The PDK used here is IHP SG13G2 with a modified .lib file: the timing, capacitance and power values were changed, while the .lef, .gds and wire RC files are unchanged. All results below are for the modified .lib, and differ from what the original PDK gives.

[src/rtl/ddr_cmd_dispatch.sv]
// Consumer side of the DDR request FIFOs: pops write/read requests and drives the
// MIG-style app command and write-data channels. Every output comes from a flop.
module ddr_cmd_dispatch #(
  parameter int ADDR_W = 27,
  parameter int APP_DW = 64,
  parameter int CNT_W  = 16
) (
  input  logic                  clk,
  input  logic                  resetn,
  input  logic                  init_calib_complete,
  input  logic [ADDR_W-1:0]     wr_adx_in,
  input  logic [2*APP_DW-1:0]   wr_data_in,
  input  logic                  has_wr_adx,
  input  logic                  has_wr_data,
  output logic                  get_wr_adx,
  output logic                  get_wr_data,
  input  logic [ADDR_W-1:0]     rd_adx_in,
  input  logic                  has_rd_req,
  output logic                  get_rd_req,
  output logic [ADDR_W-1:0]     app_addr,
  output logic [2:0]            app_cmd,
  output logic                  app_en,
  input  logic                  app_rdy,
  output logic [APP_DW-1:0]     app_wdf_data,
  output logic                  app_wdf_wren,
  output logic                  app_wdf_end,
  output logic [APP_DW/8-1:0]   app_wdf_mask,
  input  logic                  app_wdf_rdy,
  output logic                  busy,
  output logic [CNT_W-1:0]      wr_issued,
  output logic [CNT_W-1:0]      rd_issued
);

  typedef enum logic [2:0] {S_IDLE, S_WD_LO, S_WD_HI, S_WCMD, S_RCMD} state_t;

  state_t              state_q, state_d;
  logic                get_wr_q, get_wr_d;
  logic                get_rd_q, get_rd_d;
  logic                last_wr_q, last_wr_d;
  logic [ADDR_W-1:0]   wadx_q, wadx_d;
  logic [APP_DW-1:0]   wdata_hi_q, wdata_hi_d;
  logic [ADDR_W-1:0]   app_addr_q, app_addr_d;
  logic [2:0]          app_cmd_q, app_cmd_d;
  logic                app_en_q, app_en_d;
  logic [APP_DW-1:0]   wdf_data_q, wdf_data_d;
  logic                wren_q, wren_d;
  logic                wend_q, wend_d;
  logic                busy_q, busy_d;
  logic [CNT_W-1:0]    wr_cnt_q, wr_cnt_d;
  logic [CNT_W-1:0]    rd_cnt_q, rd_cnt_d;
  logic                wr_ok, rd_ok, arb;

  // A grant is a registered pop strobe issued while the state is still IDLE;
  // the following edge latches the FIFO head and enters the data/command state.
  always_comb begin
    state_d    = state_q;
    get_wr_d   = 1'b0;
    get_rd_d   = 1'b0;
    last_wr_d  = last_wr_q;
    wadx_d     = wadx_q;
    wdata_hi_d = wdata_hi_q;
    app_addr_d = app_addr_q;
    app_cmd_d  = app_cmd_q;
    app_en_d   = app_en_q;
    wdf_data_d = wdf_data_q;
    wren_d     = wren_q;
    wend_d     = wend_q;
    wr_cnt_d   = wr_cnt_q;
    rd_cnt_d   = rd_cnt_q;
    arb        = 1'b0;
    wr_ok      = init_calib_complete & has_wr_adx & has_wr_data;
    rd_ok      = init_calib_complete & has_rd_req;

    case (state_q)
      S_IDLE: begin
        if (get_wr_q) begin
          state_d    = S_WD_LO;
          last_wr_d  = 1'b1;
          wadx_d     = wr_adx_in;
          wdata_hi_d = wr_data_in[2*APP_DW-1:APP_DW];
          wdf_data_d = wr_data_in[APP_DW-1:0];
          wren_d     = 1'b1;
        end else if (get_rd_q) begin
          state_d    = S_RCMD;
          last_wr_d  = 1'b0;
          app_addr_d = rd_adx_in;
          app_cmd_d  = 3'b001;
          app_en_d   = 1'b1;
        end else begin
          arb = 1'b1;
        end
      end
      S_WD_LO: begin
        if (app_wdf_rdy) begin
          state_d    = S_WD_HI;
          wdf_data_d = wdata_hi_q;
          wend_d     = 1'b1;
        end
      end
      S_WD_HI: begin
        if (app_wdf_rdy) begin
          state_d    = S_WCMD;
          wren_d     = 1'b0;
          wend_d     = 1'b0;
          app_addr_d = wadx_q;
          app_cmd_d  = 3'b000;
          app_en_d   = 1'b1;
        end
      end
      S_WCMD: begin
        if (app_rdy) begin
          state_d  = S_IDLE;
          app_en_d = 1'b0;
          wr_cnt_d = wr_cnt_q + CNT_W'(1);
          arb      = 1'b1;
        end
      end
      S_RCMD: begin
        if (app_rdy) begin
          state_d  = S_IDLE;
          app_en_d = 1'b0;
          rd_cnt_d = rd_cnt_q + CNT_W'(1);
          arb      = 1'b1;
        end
      end
      default: state_d = S_IDLE;
    endcase

    // Strict alternation when both queues are eligible.
    if (arb) begin
      if (wr_ok && (!rd_ok || !last_wr_q)) get_wr_d = 1'b1;
      else if (rd_ok)                      get_rd_d = 1'b1;
    end
    busy_d = (state_d != S_IDLE);
  end

  always_ff @(posedge clk or negedge resetn) begin
    if (!resetn) begin
      state_q    <= S_IDLE;
      get_wr_q   <= 1'b0;
      get_rd_q   <= 1'b0;
      last_wr_q  <= 1'b0;
      wadx_q     <= '0;
      wdata_hi_q <= '0;
      app_addr_q <= '0;
      app_cmd_q  <= '0;
      app_en_q   <= 1'b0;
      wdf_data_q <= '0;
      wren_q     <= 1'b0;
      wend_q     <= 1'b0;
      busy_q     <= 1'b0;
      wr_cnt_q   <= '0;
      rd_cnt_q   <= '0;
    end else begin
      state_q    <= state_d;
      get_wr_q   <= get_wr_d;
      get_rd_q   <= get_rd_d;
      last_wr_q  <= last_wr_d;
      wadx_q     <= wadx_d;
      wdata_hi_q <= wdata_hi_d;
      app_addr_q <= app_addr_d;
      app_cmd_q  <= app_cmd_d;
      app_en_q   <= app_en_d;
      wdf_data_q <= wdf_data_d;
      wren_q     <= wren_d;
      wend_q     <= wend_d;
      busy_q     <= busy_d;
      wr_cnt_q   <= wr_cnt_d;
      rd_cnt_q   <= rd_cnt_d;
    end
  end

  assign get_wr_adx   = get_wr_q;
  assign get_wr_data  = get_wr_q;
  assign get_rd_req   = get_rd_q;
  assign app_addr     = app_addr_q;
  assign app_cmd      = app_cmd_q;
  assign app_en       = app_en_q;
  assign app_wdf_data = wdf_data_q;
  assign app_wdf_wren = wren_q;
  assign app_wdf_end  = wend_q;
  assign app_wdf_mask = '0;
  assign busy         = busy_q;
  assign wr_issued    = wr_cnt_q;
  assign rd_issued    = rd_cnt_q;

endmodule

[config.mk]
export PLATFORM = ihp-sg13g2
export DESIGN_NAME = ddr_cmd_dispatch
export DESIGN_NICKNAME = d
export VERILOG_FILES = /design/src/rtl/ddr_cmd_dispatch.sv
export SDC_FILE = /design/constraint.sdc
export NUM_CORES = 1
export LEC_CHECK = 0
export BUFFER_PORTS_ARGS = -buffer_cell sg13g2_buf_4
export CORE_MARGIN = 24
export CORE_UTILIZATION = 35
export DETAILED_ROUTE_END_ITERATION = 8
export LIB_FILES = /design/modified/sg13g2_stdcell_typ_1p20V_25C.lib
export RECOVER_POWER = 25
export SLEW_MARGIN = 40
export SYNTH_ARGS = -nofsm -noshare
export SYNTH_HDL_FRONTEND = slang
export SYNTH_SLANG_ARGS = --single-unit
export TNS_END_PERCENT = 20
[constraint.sdc]
create_clock -name clk -period 2.38 [get_ports clk]
set_input_delay 0.476 -clock clk [delete_from_list [all_inputs] [get_ports clk]]
set_output_delay 0.476 -clock clk [all_outputs]
set_load 0.02 [all_outputs]
[ihp-sg13g2_excerpts/config.mk]
# Excerpt of ihp-sg13g2/config.mk
# A value set with ?= is a default, which the design's own settings replace.
export DONT_USE_CELLS += \
sg13g2_lgcp_1 \
sg13g2_sighold \
sg13g2_slgcp_1 \
sg13g2_dfrbp_2
export IO_PLACER_V ?= Metal2
export IO_PLACER_H ?= Metal3
export CORE_MARGIN ?= 17.5
export PLACE_DENSITY ?= 0.65
export MIN_ROUTING_LAYER    ?= Metal2
export MAX_ROUTING_LAYER    ?= Metal5
[ihp-sg13g2_excerpts/tech.lef]
# Excerpt of ihp-sg13g2/lef/sg13g2_tech.lef
LAYER Metal1
  TYPE ROUTING ;
  DIRECTION HORIZONTAL ;
  PITCH 0.42 ;
  WIDTH 0.16 ;
END Metal1
LAYER Metal2
  TYPE ROUTING ;
  DIRECTION VERTICAL ;
  PITCH 0.48 ;
  WIDTH 0.20 ;
END Metal2
LAYER Metal3
  TYPE ROUTING ;
  DIRECTION HORIZONTAL ;
  PITCH 0.42 ;
  WIDTH 0.20 ;
END Metal3
LAYER Metal4
  TYPE ROUTING ;
  DIRECTION VERTICAL ;
  PITCH 0.48 ;
  WIDTH 0.20 ;
END Metal4
LAYER Metal5
  TYPE ROUTING ;
  DIRECTION HORIZONTAL ;
  PITCH 0.42 ;
  WIDTH 0.20 ;
END Metal5
# Excerpt of ihp-sg13g2/lef/sg13g2_stdcell.lef
SITE CoreSite
  CLASS CORE ;
  SIZE 0.48 BY 3.78 ;
END CoreSite
[ihp-sg13g2_excerpts/setRC.tcl]
# Excerpt of ihp-sg13g2/setRC.tcl
# Resistance in kohm and capacitance in pF, per um of wire. Final timing uses extracted values instead.
set_layer_rc -layer Metal2 -resistance 2.53519E-03 -capacitance 1.69121E-04
set_layer_rc -layer Metal3 -resistance 1.54329E-03 -capacitance 1.82832E-04
set_layer_rc -layer Metal4 -resistance 6.31424E-04 -capacitance 1.66454E-04
set_layer_rc -layer Metal5 -resistance 6.84051E-04 -capacitance 8.57431E-05
set_wire_rc -signal -resistance 2.07259E-03 -capacitance 1.73072E-04
set_wire_rc -clock -resistance 2.48603E-03 -capacitance 1.44812E-04
[ihp-sg13g2_excerpts/modified/cells.lib]
/* Modified .lib (not the original IHP SG13G2 values) */
/* Excerpt of the modified library that the flow read. Cells: for some kinds of gate, the type with
   the most instances after synthesis of the first run. Some cells of the worst setup path after
   layout of the first run are included. Some of that path's arcs have their delay table, with only
   the index points near the path's slews and loads. Where several tables fit an arc's edges, the
   slowest sets its delay; tables that set no delay on this path are left out. The other tables are
   samples, cut to their first index points. Everything else is left out. */
/* /design/modified/sg13g2_stdcell_typ_1p20V_25C.lib (modified) */
library (sg13g2_stdcell_typ_1p20V_25C) {
  delay_model : table_lookup;
  capacitive_load_unit (1,pf);
  leakage_power_unit : "1pW";
  time_unit : "1ns";
  voltage_unit : "1V";
  nom_voltage : 1.2;
  power_lut_template (POWER_7x7ds1) {
    variable_1 : input_transition_time;
    variable_2 : total_output_net_capacitance;
  }
  lu_table_template (TIMING_DELAY_7x7ds1) {
    variable_1 : input_net_transition;
    variable_2 : total_output_net_capacitance;
  }
  power_lut_template (passive_POWER_7x1ds1) {
    variable_1 : input_transition_time;
  }
  cell (sg13g2_a21oi_1) {
    area : 9.072;
    cell_leakage_power : 151.11;
    pin (Y) {
      direction : "output";
      function : "!((A1*A2)+B1)";
      timing () {
        related_pin : "A1";
        timing_sense : negative_unate;
        timing_type : combinational;
        cell_rise (TIMING_DELAY_7x7ds1) {
          index_1 ("0.0186, 0.0966");
          index_2 ("0.001, 0.0234");
          values ( \
            "0.0609833, 0.232314", \
            "0.0944421, 0.274511" \
          );
        }
      }
    }
    pin (A1) {
      direction : "input";
      capacitance : 0.00283308;
      rise_capacitance : 0.00280676;
      fall_capacitance : 0.0028594;
    }
    pin (A2) {
      direction : "input";
      capacitance : 0.00286652;
      rise_capacitance : 0.00291007;
      fall_capacitance : 0.00282297;
    }
    pin (B1) {
      direction : "input";
      capacitance : 0.00270559;
      rise_capacitance : 0.00277187;
      fall_capacitance : 0.00263932;
    }
  }
  cell (sg13g2_and2_1) {
    area : 9.072;
    cell_leakage_power : 167.884;
    pin (X) {
      direction : "output";
      function : "(A*B)";
      timing () {
        related_pin : "A";
        timing_sense : positive_unate;
        timing_type : combinational;
        cell_rise (TIMING_DELAY_7x7ds1) {
          index_1 ("0.0186, 0.0966");
          index_2 ("0.001, 0.0234");
          values ( \
            "0.115358, 0.235043", \
            "0.171368, 0.292746" \
          );
        }
      }
    }
    pin (A) {
      direction : "input";
      capacitance : 0.0022883;
      rise_capacitance : 0.00228993;
      fall_capacitance : 0.00228667;
    }
    pin (B) {
      direction : "input";
      capacitance : 0.00228251;
      rise_capacitance : 0.00233055;
      fall_capacitance : 0.00223447;
    }
  }
  cell (sg13g2_buf_1) {
    area : 7.2576;
    cell_leakage_power : 118.039;
    pin (X) {
      direction : "output";
      function : "A";
      timing () {
        related_pin : "A";
        timing_sense : positive_unate;
        timing_type : combinational;
        cell_rise (TIMING_DELAY_7x7ds1) {
          index_1 ("0.0966, 0.174, 0.3294, 0.6408");
          index_2 ("0.001, 0.0234, 0.039");
          values ( \
            "0.0987394, 0.177581, 0.229521", \
            "0.123508, 0.203227, 0.255068", \
            "0.158161, 0.241218, 0.292961", \
            "0.204747, 0.29632, 0.347619" \
          );
        }
      }
    }
    pin (A) {
      direction : "input";
      capacitance : 0.00226339;
      rise_capacitance : 0.00229273;
      fall_capacitance : 0.00223405;
    }
  }
  cell (sg13g2_dfrbpq_1) {
    area : 48.9888;
    cell_leakage_power : 704.512;
    pin (Q) {
      direction : "output";
      function : "IQ";
      timing () {
        related_pin : "CLK";
        timing_sense : non_unate;
        timing_type : rising_edge;
        cell_rise (TIMING_DELAY_7x7ds1) {
          index_1 ("0.0186, 0.0966");
          index_2 ("0.001, 0.0234, 0.039");
          values ( \
            "0.29543, 0.418741, 0.500608", \
            "0.366439, 0.490837, 0.572923" \
          );
        }
      }
    }
    pin (CLK) {
      direction : "input";
      capacitance : 0.00254811;
      rise_capacitance : 0.0027318;
      fall_capacitance : 0.00233379;
      internal_power () {
        rise_power (passive_POWER_7x1ds1) {
          index_1 ("0.0186, 0.0966, 0.174");
          values ( \
            "0.0143608, 0.0138587, 0.013893" \
          );
        }
      }
    }
    pin (D) {
      direction : "input";
      capacitance : 0.00130605;
      rise_capacitance : 0.00129677;
      fall_capacitance : 0.00131534;
    }
    pin (RESET_B) {
      direction : "input";
      capacitance : 0.00467973;
      rise_capacitance : 0.00468886;
      fall_capacitance : 0.00467211;
    }
    ff (IQ,IQN) {
      clear : "RESET_B'";
      clocked_on : "CLK";
      next_state : "D";
    }
  }
  cell (sg13g2_inv_1) {
    area : 5.4432;
    cell_leakage_power : 64.8933;
    pin (Y) {
      direction : "output";
      function : "!(A)";
      timing () {
        related_pin : "A";
        timing_sense : negative_unate;
        timing_type : combinational;
        cell_rise (TIMING_DELAY_7x7ds1) {
          index_1 ("0.0186, 0.0966, 0.174");
          index_2 ("0.001, 0.0234");
          values ( \
            "0.0259115, 0.10697", \
            "0.0501901, 0.160498", \
            "0.0623187, 0.202898" \
          );
        }
      }
    }
    pin (A) {
      direction : "input";
      capacitance : 0.00232263;
      rise_capacitance : 0.00236455;
      fall_capacitance : 0.00228073;
    }
  }
  cell (sg13g2_mux2_1) {
    area : 18.144;
    cell_leakage_power : 236.485;
    pin (X) {
      direction : "output";
      function : "(!S*A0)+(S*A1)";
      timing () {
        related_pin : "A0";
        timing_sense : positive_unate;
        timing_type : combinational;
        cell_rise (TIMING_DELAY_7x7ds1) {
          index_1 ("0.0186, 0.0966");
          index_2 ("0.001, 0.0234");
          values ( \
            "0.0894269, 0.169364", \
            "0.129626, 0.209939" \
          );
        }
      }
      internal_power () {
        related_pin : "S";
        rise_power (POWER_7x7ds1) {
          index_1 ("0.0186, 0.0966, 0.174");
          index_2 ("0.001, 0.0234, 0.039");
          values ( \
            "0.0147044, 0.0153209, 0.0153655", \
            "0.0145564, 0.0151417, 0.0152363", \
            "0.0145059, 0.0149765, 0.0150763" \
          );
        }
      }
    }
    pin (A0) {
      direction : "input";
      capacitance : 0.00197419;
      rise_capacitance : 0.00200434;
      fall_capacitance : 0.00194404;
    }
    pin (A1) {
      direction : "input";
      capacitance : 0.00204807;
      rise_capacitance : 0.0020781;
      fall_capacitance : 0.00201805;
    }
    pin (S) {
      direction : "input";
      capacitance : 0.00358572;
      rise_capacitance : 0.00361858;
      fall_capacitance : 0.00355286;
    }
  }
  cell (sg13g2_nand2_1) {
    area : 7.2576;
    cell_leakage_power : 83.683;
    pin (Y) {
      direction : "output";
      function : "!(A*B)";
    }
    pin (A) {
      direction : "input";
      capacitance : 0.00253962;
      rise_capacitance : 0.00257632;
      fall_capacitance : 0.00250291;
    }
    pin (B) {
      direction : "input";
      capacitance : 0.00262075;
      rise_capacitance : 0.00272451;
      fall_capacitance : 0.00251698;
    }
  }
  cell (sg13g2_nand4_1) {
    area : 10.8864;
    pin (Y) {
      direction : "output";
      function : "!(A*B*C*D)";
      timing () {
        related_pin : "C";
        timing_sense : negative_unate;
        timing_type : combinational;
        cell_fall (TIMING_DELAY_7x7ds1) {
          index_1 ("0.0186, 0.0966, 0.174");
          index_2 ("0.001, 0.0234");
          values ( \
            "0.0989871, 0.321393", \
            "0.13105, 0.358878", \
            "0.153454, 0.391462" \
          );
        }
      }
    }
    pin (A) {
      direction : "input";
      capacitance : 0.00252651;
      rise_capacitance : 0.00255417;
      fall_capacitance : 0.00249883;
    }
    pin (B) {
      direction : "input";
      capacitance : 0.0026491;
      rise_capacitance : 0.00273414;
      fall_capacitance : 0.00256405;
    }
    pin (C) {
      direction : "input";
      capacitance : 0.00266558;
      rise_capacitance : 0.00276181;
      fall_capacitance : 0.00256935;
    }
    pin (D) {
      direction : "input";
      capacitance : 0.00263942;
      rise_capacitance : 0.00274672;
      fall_capacitance : 0.00253213;
    }
  }
  cell (sg13g2_nor2_1) {
    area : 7.2576;
    cell_leakage_power : 72.1434;
    pin (Y) {
      direction : "output";
      function : "!(A+B)";
    }
    pin (A) {
      direction : "input";
      capacitance : 0.00285824;
      rise_capacitance : 0.00283145;
      fall_capacitance : 0.00288503;
    }
    pin (B) {
      direction : "input";
      capacitance : 0.00274392;
      rise_capacitance : 0.0028132;
      fall_capacitance : 0.00267462;
    }
  }
  cell (sg13g2_nor4_1) {
    area : 10.8864;
    pin (Y) {
      direction : "output";
      function : "!(A+B+C+D)";
      timing () {
        related_pin : "C";
        timing_sense : negative_unate;
        timing_type : combinational;
        cell_rise (TIMING_DELAY_7x7ds1) {
          index_1 ("0.174, 0.3294");
          index_2 ("0.001, 0.0234");
          values ( \
            "0.242457, 0.726019", \
            "0.28571, 0.812425" \
          );
        }
      }
    }
    pin (A) {
      direction : "input";
      capacitance : 0.00280754;
      rise_capacitance : 0.00277526;
      fall_capacitance : 0.00283982;
    }
    pin (B) {
      direction : "input";
      capacitance : 0.00282282;
      rise_capacitance : 0.00281424;
      fall_capacitance : 0.00283139;
    }
    pin (C) {
      direction : "input";
      capacitance : 0.00279399;
      rise_capacitance : 0.002807;
      fall_capacitance : 0.00278097;
    }
    pin (D) {
      direction : "input";
      capacitance : 0.00266263;
      rise_capacitance : 0.00274899;
      fall_capacitance : 0.00257629;
    }
  }
  cell (sg13g2_o21ai_1) {
    area : 9.072;
    cell_leakage_power : 153.234;
    pin (Y) {
      direction : "output";
      function : "!((A1+A2)*B1)";
      timing () {
        related_pin : "A1";
        timing_sense : negative_unate;
        timing_type : combinational;
        cell_rise (TIMING_DELAY_7x7ds1) {
          index_1 ("0.0186, 0.0966, 0.174");
          index_2 ("0.001, 0.0234");
          values ( \
            "0.082215, 0.275061", \
            "0.117278, 0.314919", \
            "0.140077, 0.349031" \
          );
        }
      }
    }
    pin (A1) {
      direction : "input";
      capacitance : 0.00266352;
      rise_capacitance : 0.0027367;
      fall_capacitance : 0.00259035;
    }
    pin (A2) {
      direction : "input";
      capacitance : 0.00263907;
      rise_capacitance : 0.00278676;
      fall_capacitance : 0.00249139;
    }
    pin (B1) {
      direction : "input";
      capacitance : 0.00253561;
      rise_capacitance : 0.0026067;
      fall_capacitance : 0.00246452;
    }
  }
  cell (sg13g2_or2_1) {
    area : 9.072;
    cell_leakage_power : 145.917;
    pin (X) {
      direction : "output";
      function : "(A+B)";
      timing () {
        related_pin : "A";
        timing_sense : positive_unate;
        timing_type : combinational;
        cell_rise (TIMING_DELAY_7x7ds1) {
          index_1 ("0.0186, 0.0966, 0.174");
          index_2 ("0.001, 0.0234");
          values ( \
            "0.0873684, 0.189629", \
            "0.144972, 0.248043", \
            "0.18212, 0.286539" \
          );
        }
      }
    }
    pin (A) {
      direction : "input";
      capacitance : 0.00244406;
      rise_capacitance : 0.00243471;
      fall_capacitance : 0.00245341;
    }
    pin (B) {
      direction : "input";
      capacitance : 0.00227415;
      rise_capacitance : 0.00232547;
      fall_capacitance : 0.00222282;
    }
  }
  cell (sg13g2_tielo) {
    area : 7.2576;
    cell_leakage_power : 46.2784;
    pin (L_LO) {
      direction : "output";
      function : "0";
    }
  }
  cell (sg13g2_xnor2_1) {
    area : 14.5152;
    cell_leakage_power : 151.918;
    pin (Y) {
      direction : "output";
      function : "!(A^B)";
      timing () {
        related_pin : "B";
        timing_sense : positive_unate;
        timing_type : combinational;
        when : "A";
        cell_fall (TIMING_DELAY_7x7ds1) {
          index_1 ("0.0186, 0.0966, 0.174, 0.3294");
          index_2 ("0.001, 0.0234");
          values ( \
            "0.105752, 0.239889", \
            "0.152818, 0.290503", \
            "0.18338, 0.322765", \
            "0.227196, 0.370461" \
          );
        }
      }
      internal_power () {
        related_pin : "B";
        rise_power (POWER_7x7ds1) {
          index_1 ("0.0186, 0.0966, 0.174");
          index_2 ("0.001, 0.0234, 0.039");
          values ( \
            "0.0124093, 0.0123577, 0.0120762", \
            "0.0118833, 0.0121292, 0.0120694", \
            "0.011892, 0.0121509, 0.0120651" \
          );
        }
      }
    }
    pin (A) {
      direction : "input";
      capacitance : 0.00432878;
      rise_capacitance : 0.00435433;
      fall_capacitance : 0.00430322;
    }
    pin (B) {
      direction : "input";
      capacitance : 0.003918;
      rise_capacitance : 0.0039344;
      fall_capacitance : 0.0039016;
    }
  }
}
# results with the modified .lib
# Use of the excerpt's cells after synthesis of the first run
# synth_cell_usage
cell	n	area_um2
mux2_1	274	4971.5
dfrbpq_1	225	11022.5
buf_1	40	290.3
xnor2_1	26	377.4
nand2_1	23	166.9
inv_1	10	54.4
nor2_1	8	58.1
nand4_1	7	76.2
and2_1	5	45.4
o21ai_1	5	45.4
a21oi_1	4	36.3
nor4_1	3	32.7
or2_1	3	27.2
tielo	1	7.3
types not in the excerpt (16)	45	529.7
total	679	17741.1

# Worst setup path after layout of the first run, arc by arc
# Extracted parasitics: loads include the wires, and delays are computed at the effective capacitance, not at the whole load.
# layout_path_start
path_type	register to register
launch_clock_arrival_ns	0.3482
# layout_path_arcs
cell	arc	edges	wire_delay_in_ns	input_slew_ns	output_load_pF	arc_delay_ns	t_out_ns
dfrbpq_1	CLK->Q	rise->rise	0.0000	0.0285	0.0212	0.4159	0.7641
nand2b_1	B->Y	rise->fall	0.0002	0.1764	0.0292	0.2810	1.0454
nor4_1	C->Y	fall->rise	0.0006	0.2333	0.0037	0.3189	1.3649
buf_1	A->X	rise->rise	0.0000	0.2574	0.0224	0.2197	1.5846
buf_1	A->X	rise->rise	0.0004	0.1198	0.0258	0.1931	1.7780
nand4_1	C->Y	rise->fall	0.0002	0.1328	0.0045	0.1775	1.9558
xnor2_1	B->Y	fall->fall	0.0000	0.1394	0.0031	0.1828	2.1386
# layout_path_end
arrival_ns	2.1387
required_ns	2.4859
path_slack_ns	0.3472

# results with the modified .lib
==> metrics.txt, run 1 <==
Cell Int Power=16.5 mW; initial antenna violation count=0; fin util=49.7%; Seq/Total Area, Yosys=62.1%; Clock Path Buffers=3; Worst Hold Class=in2reg; Total Power=19.7 mW; number of cells on the worst reg-to-reg path=6; clock-pin slew on the worst setup and hold paths=0.03 ns; vias in the first global route=7,212; I/O pin count=331; TritonCTS buffer count=38; Rel. slew slack=80.3%; DP HPWL=34.4 mm; CORE AREA=0.0494 mm²; pins over their fanout limit=0; RD Place Congestion=0.559; Final #Nets=1,289; static leakage=1560 nW; CTS H-tree depth=3; WP data arrival=2.14 ns; switching share of power=16.4%; #FFs+latches synth=225; Iter 0 DRT Violations=172; # Taps=0; CP Class=reg2reg; TritonCTS clock tree=built; First-pass DRT Iterations=4; grt ovf=0; Post-Syn Area=0.0177 mm²; P_sw=3.22 mW; Gate power share=27.1%; largest net degree at the start of global routing=9; Metal4 Routed Length=70 µm; Syn Inst Count=679; Worst Path Required=2.49 ns; Netlist cell types=30; PortBufs=320; detailed-route DRC error count=0; hold depth=2; maximum vdd drop=6.71 mV; status=completed; CTS root buffer=buf_8; Rows=58; Skew-Pair Late Insertion Delay=0.36 ns; crit end category=flip-flop; maxcap violations=0; Slew @ Worst Pin=0.494 ns; Metal3 wire len=20.0 mm; area of placed instances=0.0228 mm²; period utilization=85.4%; share of layout cells above drive strength 1=33.8%; top layer used by detailed routing=Metal4; vias=6,244; Setup crit start kind=flip-flop; RSZ-0062 raised after global routing=false; hold path startpoint=app_rdy; # clock sinks=225; CP Launch Point=state_q[1]$_DFF_PN0_; Die Y=273 µm; Die Wd=273 µm; starting density of the core=35.9%; Hold Path Sink=app_en$_DFFE_PN0P_; remaining antenna violation count=0; drt via density=5.67; sequential share of power=51.6%; fin cells=1,102; number of setup buffers added after CTS=0; setup slack, reg-to-reg=0.35 ns; final hold violations=0; routed len/inst=37.2 µm; n_diodes=0; Post-CTS Resized=0; crit path time final=2.03 ns; Crit Reg-Reg Startpoint=state_q[1]$_DFF_PN0_; fmax=0.492 GHz; yosys synthesis warning count=1; Cell Pwr Density=803 mW/mm²; Slew Viols, Final=0; Clock power frac=21.2%; critical path fanouts, max=7; Placed Cells incl. Taps=1,059; die area=0.0746 mm²; worst r2r dst=wr_issued[11]$_DFFE_PN0P_; WL Metal2=21.0 mm; first-pass GRT wire length=58.3 mm; Synth Flop Type=dfrbpq_1; setup TNS=0 ns; synthesized area per cell=26.1 µm²; Final Skew=0.00765 ns; Total Wirelength=41.0 mm; finished layout cell area=0.0245 mm²; Post-CTS Hold Buffers=0; Area Overhead vs Synth=38.1%; Final Setup Violations=0; GRT Resource Usage Total=7.04%
-- worst max path at each step --
stage	end	slack [ns]
3_5_place_dp	wadx_q[4]$_DFFE_PN0P_	0.36
2_1_floorplan	rd_issued[8]$_DFFE_PN0P_	0.54
6_report	wr_issued[11]$_DFFE_PN0P_	0.35
4_1_cts	wadx_q[6]$_DFFE_PN0P_	0.36
3_3_place_gp	wadx_q[6]$_DFFE_PN0P_	0.35
5_1_grt	wr_issued[11]$_DFFE_PN0P_	0.16
-- power by group through the flow --
stage	combinational (mW)	clock [mW]	sequential, mW
after detailed placement	5.42	0	10.2
after global placement	5.38	0	10.2
after floorplan	2.92	0	10.5
final	5.34	4.18	10.2
after CTS	5.42	4.21	10.2
after global routing	5.67	4.35	10.3
-- state kept, by name, summed over array words and instances (netlist names) --
| signal | count |
|---|---|
| wdata_hi_q | 64 |
| app_addr | 27 |
| state_q | 3 |
| app_wdf_data | 64 |
| app_wdf_wren | 1 |
| last_wr_q | 1 |
| busy | 1 |
| get_rd_req | 1 |
| rd_issued | 16 |
| app_cmd | 1 |
| get_wr_adx | 1 |
| app_en | 1 |
| wr_issued | 16 |
| app_wdf_end | 1 |
| wadx_q | 27 |
-- cells by family (layout without fill, tap and decap cells) --
group	Yosys count	in the layout	synth area share (%)
DFF	225	225	62.1
and+or+nand+nor	77	77	3.97
other	1	10	0.0409
xor gates and xnor gates	32	32	2.62
AOI/OAI and AO/OA	13	13	0.725
buffers and inverters	57	471	2.50
muxes	274	274	28.0
-- through the flow --
stage,worst slack (ns),hold WS [ns]
floorplan,0.536,0.488
global placement,0.346,0.507
detailed placement,0.362,0.510
CTS,0.356,0.322
global route,0.160,0.318
finish,0.347,0.368
-- cells in the mapped netlist, drive strengths merged, types with 4 or more instances --
master    n  area, µm²
inv      10       54.4
xor2      6       87.1
nand2    24        178
and2      5       45.4
nand4     7       76.2
nor4      4       54.4
a21oi     4       36.3
xnor2    26        377
mux2    274       4970
dfrbpq  225      11000
o21ai     5       45.4
nand3    12        109
buf      47        388
nor2      8       58.1
-- layer usage --
layer	track usage, %	vias to the layer above
Metal1	-	3401
Metal2	16.0	2829
Metal3	12.5	14
Metal4	0	0
Metal5	0	-
-- final cells by class --
cell class	count	area [µm²]
tie cells	10	72.6
inverters	10	54.4
fillers	2611	24800
multi-input cells	396	6270
clock buffers	43	1720
flip-flops and latches	225	11000
repair buffers	418	5370
-- cell usage in the layout, fill, tap and decap left out, types with 4 or more instances in the layout --
cell type,netlist,final
buf_4,1,320
nand2_1,23,23
buf_2,4,9
o21ai_1,5,5
nand4_1,7,7
buf_8,2,9
tielo,1,10
nor2_1,8,8
nand3_1,12,12
xor2_1,6,6
mux2_1,274,274
buf_1,40,90
buf_16,0,33
and2_1,5,5
a21oi_1,4,4
inv_1,10,10
xnor2_1,26,26
dfrbpq_1,225,225
-- worst max-delay path, cell delays in order (launching register included) --
cell and delay (ns):
dfrbpq_1 0.42, nand2b_1 0.28, nor4_1 0.32, buf_1 0.22
buf_1 0.19, nand4_1 0.18, xnor2_1 0.18
(Power assumes the default switching activity.)
==> run 2, diff against run 1 <==
--- a/config.mk
+++ b/config.mk
@@ -5,6 +5,7 @@
 export SDC_FILE = /design/constraint.sdc
 export NUM_CORES = 1
 export LEC_CHECK = 0
+export ABC_AREA = 1
 export BUFFER_PORTS_ARGS = -buffer_cell sg13g2_buf_4
 export CORE_MARGIN = 24
 export CORE_UTILIZATION = 35
# results with the modified .lib
==> metrics.txt, run 2 <==
RD Place Congestion=0.560 (about the same); vias=7,635 (+22%); first-pass GRT wire length=64.4 mm (+11%); vias in the first global route=8,356 (+16%); yosys synthesis warning count=1 (unchanged); CTS H-tree depth=3 (unchanged); most frequent cells in the layout=321 x buf_4, 225 x dfrbpq_1, 123 x o21ai_1; Metal4 Routed Length=330 µm (+370%); crit path time final=2.09 ns (+0.0564 ns); Final #Nets=1,530 (+19%); initial antenna violation count=0 (unchanged); Total Power=19.0 mW (-3.4%); # Taps=0 (unchanged); share of layout cells above drive strength 1=29.0% (-4.9 points); n_diodes=0 (unchanged); # clock sinks=225 (unchanged); PortBufs=320 (unchanged); register area=0.0110 mm² (unchanged); Critical Path, Cell by Cell=nor2_1 > nand2_1 > inv_1 > nand2_1 > nand2_1 > buf_8 > buf_1 > buf_1 > nor2_1 > a21oi_1; # fillers=2,787 (+6.7%); final hold violations=0 (unchanged); CORE AREA=0.0503 mm² (+1.9%); maxcap violations=0 (unchanged); Final Skew=0.00709 ns (-0.000558 ns); Hold Path Sink=wdata_hi_q[16]$_DFFE_PN0P_; Die Y=274 µm (+0.31%); Die Wd=274 µm (+0.31%); grt ovf=0 (unchanged); Syn Inst Count=911 (+34%); share of the synthesized area in the top cell type=61.7% (-0.47 points); fin cells=1,343 (+22%); drt via density=5.69 (+0.33%); setup TNS=0 ns (unchanged); number of setup buffers added after CTS=0 (unchanged); CP max stage cell=dfrbpq_1; Iter 0 DRT Violations=300 (+74%); DP HPWL=36.1 mm (+4.8%); routed len/inst=32.3 µm (-13%); Metal3 wire len=18.6 mm (-7.2%); detailed-route DRC error count=0 (unchanged); Placed Cells incl. Taps=1,300 (+23%); setup slack, reg-to-reg=0.29 ns (-0.06 ns); Final Setup Violations=0 (unchanged); Total Wirelength=43.4 mm (+5.7%); synthesized area per cell=19.6 µm² (-25%); hold depth=2 (unchanged); Cell Pwr Density=769 mW/mm² (-4.3%); CTS root buffer=buf_8; Seq/Total Area, Yosys=61.7% (-0.47 points); hold path startpoint=wr_data_in[80]; top post-synthesis cells by count=225 x dfrbpq_1, 123 x o21ai_1, 92 x nand2b_1; TritonCTS buffer count=38 (unchanged); static leakage=1590 nW (+1.9%); Clock Path Buffers=3 (unchanged); I/O pin count=331 (unchanged); most frequent CP cell=nand2_1; maximum vdd drop=23.9 mV (+260%); clock-pin slew on the worst setup and hold paths=0.03 ns (about the same); Synth Flop Type=dfrbpq_1; Post-Syn Area=0.0179 mm² (+0.76%); GRT Resource Usage Total=7.49% (+0.45 points); CP Class=reg2reg; CP max stage delay=0.38 ns (-0.04 ns); Crit Reg-Reg Startpoint=state_q[2]$_DFF_PN0_; largest cells by area after synthesis=dfrbpq_1 62%, mux2_1 9.2%, o21ai_1 6.2%, nand2b_1 4.7%, a21oi_1 3.3%; Skew-Pair Late Insertion Delay=0.35 ns (about the same); critical path fanouts, max=8 (+1); fmax=0.479 GHz (-2.7%); Worst Path Required=2.48 ns (about the same); most common cell in the netlist=dfrbpq_1; worst r2r dst=app_wdf_data[2]$_DFFE_PN0P_; Setup crit start kind=flip-flop; Slew Viols, Final=0 (unchanged); #FFs+latches synth=225 (unchanged); crit end category=flip-flop; pins over their fanout limit=0 (unchanged); Netlist cell types=27 (-10%); Worst path top cell family by delay=simple AND/OR/NAND/NOR gates; remaining antenna violation count=0 (unchanged); area of the multi-input gates=0.00602 mm² (-4.0%); WP data arrival=2.19 ns (+0.05 ns); period utilization=87.8% (+2.4 points); largest net degree at the start of global routing=9 (unchanged); number of cells on the worst reg-to-reg path=10 (+4); die area=0.0751 mm² (+0.62%); Post-CTS Resized=0 (unchanged); largest area contributor in the netlist=dfrbpq_1; RSZ-0062 raised after global routing=false; Worst Hold Class=in2reg; most common library cell in the layout ignoring fill and taps=buf_4; WL Metal2=24.5 mm (+17%); Rows=59 (+1.7%); Area Overhead vs Synth=38.4%; starting density of the core=35.5% (-0.42 points); worst path bufs/invs=4 (+2); Slew @ Worst Pin=0.341 ns (-0.153 ns); First-pass DRT Iterations=4 (unchanged); TritonCTS clock tree=built; status=completed; Post-CTS Hold Buffers=0 (unchanged); Rel. slew slack=86.4% (+6.1 points)
## run 2: cell types whose count changed in the layout (fill, tap and decap cells not counted), sizes merged, moves of 4 or more
cell,previous run,this run
nand4,7,14
buf,461,488
nor2,8,69
a21oi,4,66
o21ai,5,123
xor2,6,2
mux2,274,91
inv,10,45
nand2b,3,93
and2,5,0
nand2,24,68
## run 2: worst max path at each step
stage	start	endpoint	slack (ns)	cells past startpoint
2_1_floorplan	wr_issued[0]$_DFFE_PN0P_	wr_issued[11]$_DFFE_PN0P_	0.38	16
4_1_cts	state_q[1]$_DFF_PN0_	app_wdf_data[49]$_DFFE_PN0P_	0.22	9
3_3_place_gp	app_rdy	wr_issued[11]$_DFFE_PN0P_	0.27	15
3_5_place_dp	app_rdy	wr_issued[11]$_DFFE_PN0P_	0.23	15
6_report	state_q[2]$_DFF_PN0_	app_wdf_data[2]$_DFFE_PN0P_	0.29	10
5_1_grt	state_q[1]$_DFF_PN0_	app_wdf_data[60]$_DFFE_PN0P_	0.009	9
## run 2: cells by family (layout without fill, tap and decap cells)
family,count (synthesis),in the layout,share of synthesized area (%)
and+or+nand+nor,264,264,12.4
DFF,225,225,61.7
AOI/OAI and AO/OA,191,191,9.72
buffers and inverters,111,534,4.63
muxes,91,91,9.24
xor gates and xnor gates,28,28,2.27
other,1,10,0.0406
## run 2: cell type report
| class | count | share of cell area [%] |
|---|---|---|
| Timing Repair Buffer | 446 | 22.8 |
| Multi-Input combinational cell | 574 | 24.3 |
| Clock buffer | 43 | 6.95 |
| Sequential cell | 225 | 44.6 |
| Tie cell | 10 | 0.293 |
| Inverter | 45 | 1.05 |
## run 2: report_power, final
| part | total, mW | internal [mW] | switching [mW] |
|---|---|---|---|
| Clock | 4.17 | 3.07 | 1.10 |
| Sequential | 10.2 | 9.63 | 0.605 |
| Combinational | 4.61 | 2.75 | 1.86 |
## run 2: per-layer routing
metal,up-vias,track usage [%],share of wire [%]
Metal5,-,0,0
Metal4,0,0,0.76
Metal3,66,11.6,43
Metal2,3499,19.1,56
Metal1,4070,-,-
## run 2: stage by stage
step	setup WS [ns]	instance area [µm²]	utilization (%)	hold WS, ns
after floorplan	0.384	17900	-	0.485
after global placement	0.275	23100	45.8	0.491
after detailed placement	0.231	23100	45.8	0.499
after CTS	0.217	24800	49.2	0.335
after global routing	0.00909	24700	49.2	0.316
final	0.291	24700	49.2	0.371
==> run 3, diff against run 2 <==
--- a/config.mk
+++ b/config.mk
@@ -6,7 +6,7 @@
 export NUM_CORES = 1
 export LEC_CHECK = 0
 export ABC_AREA = 1
-export BUFFER_PORTS_ARGS = -buffer_cell sg13g2_buf_4
+export BUFFER_PORTS_ARGS = -buffer_cell sg13g2_buf_2
 export CORE_MARGIN = 24
 export CORE_UTILIZATION = 35
 export DETAILED_ROUTE_END_ITERATION = 8
# results with the modified .lib
==> metrics.txt, run 3 (synthesis gave the netlist of run 2 again) <==
routed len/inst=31.8 µm (-1.6%); first-pass GRT wire length=62.9 mm (-2.4%); status=completed; Slew @ Worst Pin=0.472 ns (+0.131 ns); DP HPWL=35.3 mm (-2.3%); number of cells on the worst reg-to-reg path=10 (unchanged); Crit Reg-Reg Startpoint=state_q[2]$_DFF_PN0_; largest net degree at the start of global routing=9 (unchanged); final hold violations=0 (unchanged); setup slack, reg-to-reg=0.21 ns (-0.08 ns); # Taps=0 (unchanged); Final #Nets=1,532 (+0.13%); pins over their fanout limit=0 (unchanged); # fillers=2,931 (+5.2%); grt ovf=0 (unchanged); die area=0.0751 mm² (unchanged); CTS root buffer=buf_8; # clock sinks=225 (unchanged); CTS H-tree depth=3 (unchanged); hold depth=2 (unchanged); Post-CTS Resized=0 (unchanged); Total Power=18.4 mW (-3.4%); TritonCTS buffer count=38 (unchanged); vias=7,686 (+0.67%); period utilization=91.2% (+3.4 points); fin util=45.6% (-3.5 points); Final Setup Violations=0 (unchanged); initial antenna violation count=0 (unchanged); CORE AREA=0.0503 mm² (unchanged); crit path time final=2.17 ns (+0.0820 ns); Rel. slew slack=81.2% (-5.2 points); Cell Pwr Density=800 mW/mm² (+4.1%); Worst Path Required=2.48 ns (about the same); Skew-Pair Late Insertion Delay=0.36 ns (about the same); detailed-route DRC error count=0 (unchanged); Die Y=274 µm (unchanged); RD Place Congestion=0.571 (+2.1%); starting density of the core=35.5% (unchanged); most common library cell in the layout ignoring fill and taps=buf_2; CP Launch Point=state_q[2]$_DFF_PN0_; TritonCTS clock tree=built; number of setup buffers added after CTS=0 (unchanged); Worst setup endpoint=app_wdf_data[33]$_DFFE_PN0P_; fmax=0.461 GHz (-3.8%); RSZ-0062 raised after global routing=false; PortBufs=320 (unchanged); Area Overhead vs Synth=28.4%; clock-pin slew on the worst setup and hold paths=0.03 ns (about the same); Rows=59 (unchanged); CP Class=reg2reg; crit end category=flip-flop; Die Wd=274 µm (unchanged); maxcap violations=0 (unchanged); Post-CTS Hold Buffers=0 (unchanged); Setup crit start kind=flip-flop; GRT Resource Usage Total=7.33% (-0.16 points); static leakage=1620 nW (+2.1%); Final Skew=0.00777 ns (+0.000681 ns); WP data arrival=2.27 ns (+0.08 ns); worst r2r dst=app_wdf_data[33]$_DFFE_PN0P_; critical path fanouts, max=7 (-1); Slew Viols, Final=0 (unchanged); First-pass DRT Iterations=4 (unchanged); Iter 0 DRT Violations=378 (+26%); I/O pin count=331 (unchanged); maximum vdd drop=13.9 mV (-42%); remaining antenna violation count=0 (unchanged); drt via density=5.71 (+0.52%); most frequent cells in the layout=325 x buf_2, 225 x dfrbpq_1, 123 x o21ai_1; n_diodes=0 (unchanged); setup TNS=0 ns (unchanged); Worst Hold Class=in2reg; Total Wirelength=42.7 mm (-1.4%); Clock Path Buffers=3 (unchanged); vias in the first global route=8,375 (+0.23%); share of layout cells above drive strength 1=28.8% (-0.12 points)
==> run 3: changes by cell type in the layout (fill, tap and decap cells not counted), sizes merged <==
cell	previous run	this run
dlygate4sd2	1	0
buf	488	491
==> run 3: worst min-delay path by stage <==
stage / endpoint / from
6_report: wdata_hi_q[63]$_DFFE_PN0P_ / wr_data_in[127]
5_1_grt: wdata_hi_q[32]$_DFFE_PN0P_ / wr_data_in[96]
3_5_place_dp: app_addr[22]$_DFFE_PN0P_ / app_addr[22]$_DFFE_PN0P_
4_1_cts: wdata_hi_q[32]$_DFFE_PN0P_ / wr_data_in[96]
2_1_floorplan: last_wr_q$_DFFE_PN0P_ / last_wr_q$_DFFE_PN0P_
3_3_place_gp: app_addr[22]$_DFFE_PN0P_ / app_addr[22]$_DFFE_PN0P_
==> run 3: routing by layer <==
layer   vias to the layer above  global-route usage, %  part of all wire, %  wire length, µm
Metal1                     4076                      -                    -                -
Metal2                     3529                   18.6                   56            23800
Metal3                       81                   11.5                   43            18600
Metal4                        0                      0                 0.80              341
Metal5                        -                      0                    0                0
==> run 3: power by group <==
group | internal, mW | switching (mW)
logic | 2.14 | 1.86
clock network | 3.07 | 1.10
registers | 9.63 | 0.568
==> run 3: layout make-up <==
class | count | area (µm²) | share of cell area, %
Clock buffer | 43 | 1720 | 7.49
Inverter | 45 | 259 | 1.13
Multi-Input combinational cell | 574 | 6020 | 26.2
Sequential cell | 225 | 11000 | 48.0
Tie cell | 10 | 72.6 | 0.316
Timing Repair Buffer | 448 | 3860 | 16.8
==> run 3: worst max-delay path: stages, from the launching register on <==
cell      delay [ns]
dfrbpq_1        0.37
nor2_1          0.24
nand2_1         0.13
inv_1           0.08
nand2_1         0.20
nand2_1         0.13
buf_8           0.13
buf_1           0.18
buf_1           0.21
nor2_1          0.13
a21oi_1         0.11
==> run 3: through the flow <==
step	std cells	hold slack, ns	cell area [µm²]	worst slack [ns]
floorplan	920	0.485	17900	0.384
global placement	1302	0.488	21300	0.242
detailed placement	1302	0.492	21300	0.211
CTS	1345	0.333	23000	0.198
global route	1345	0.320	23000	0.0155
finish	1345	0.371	23000	0.209
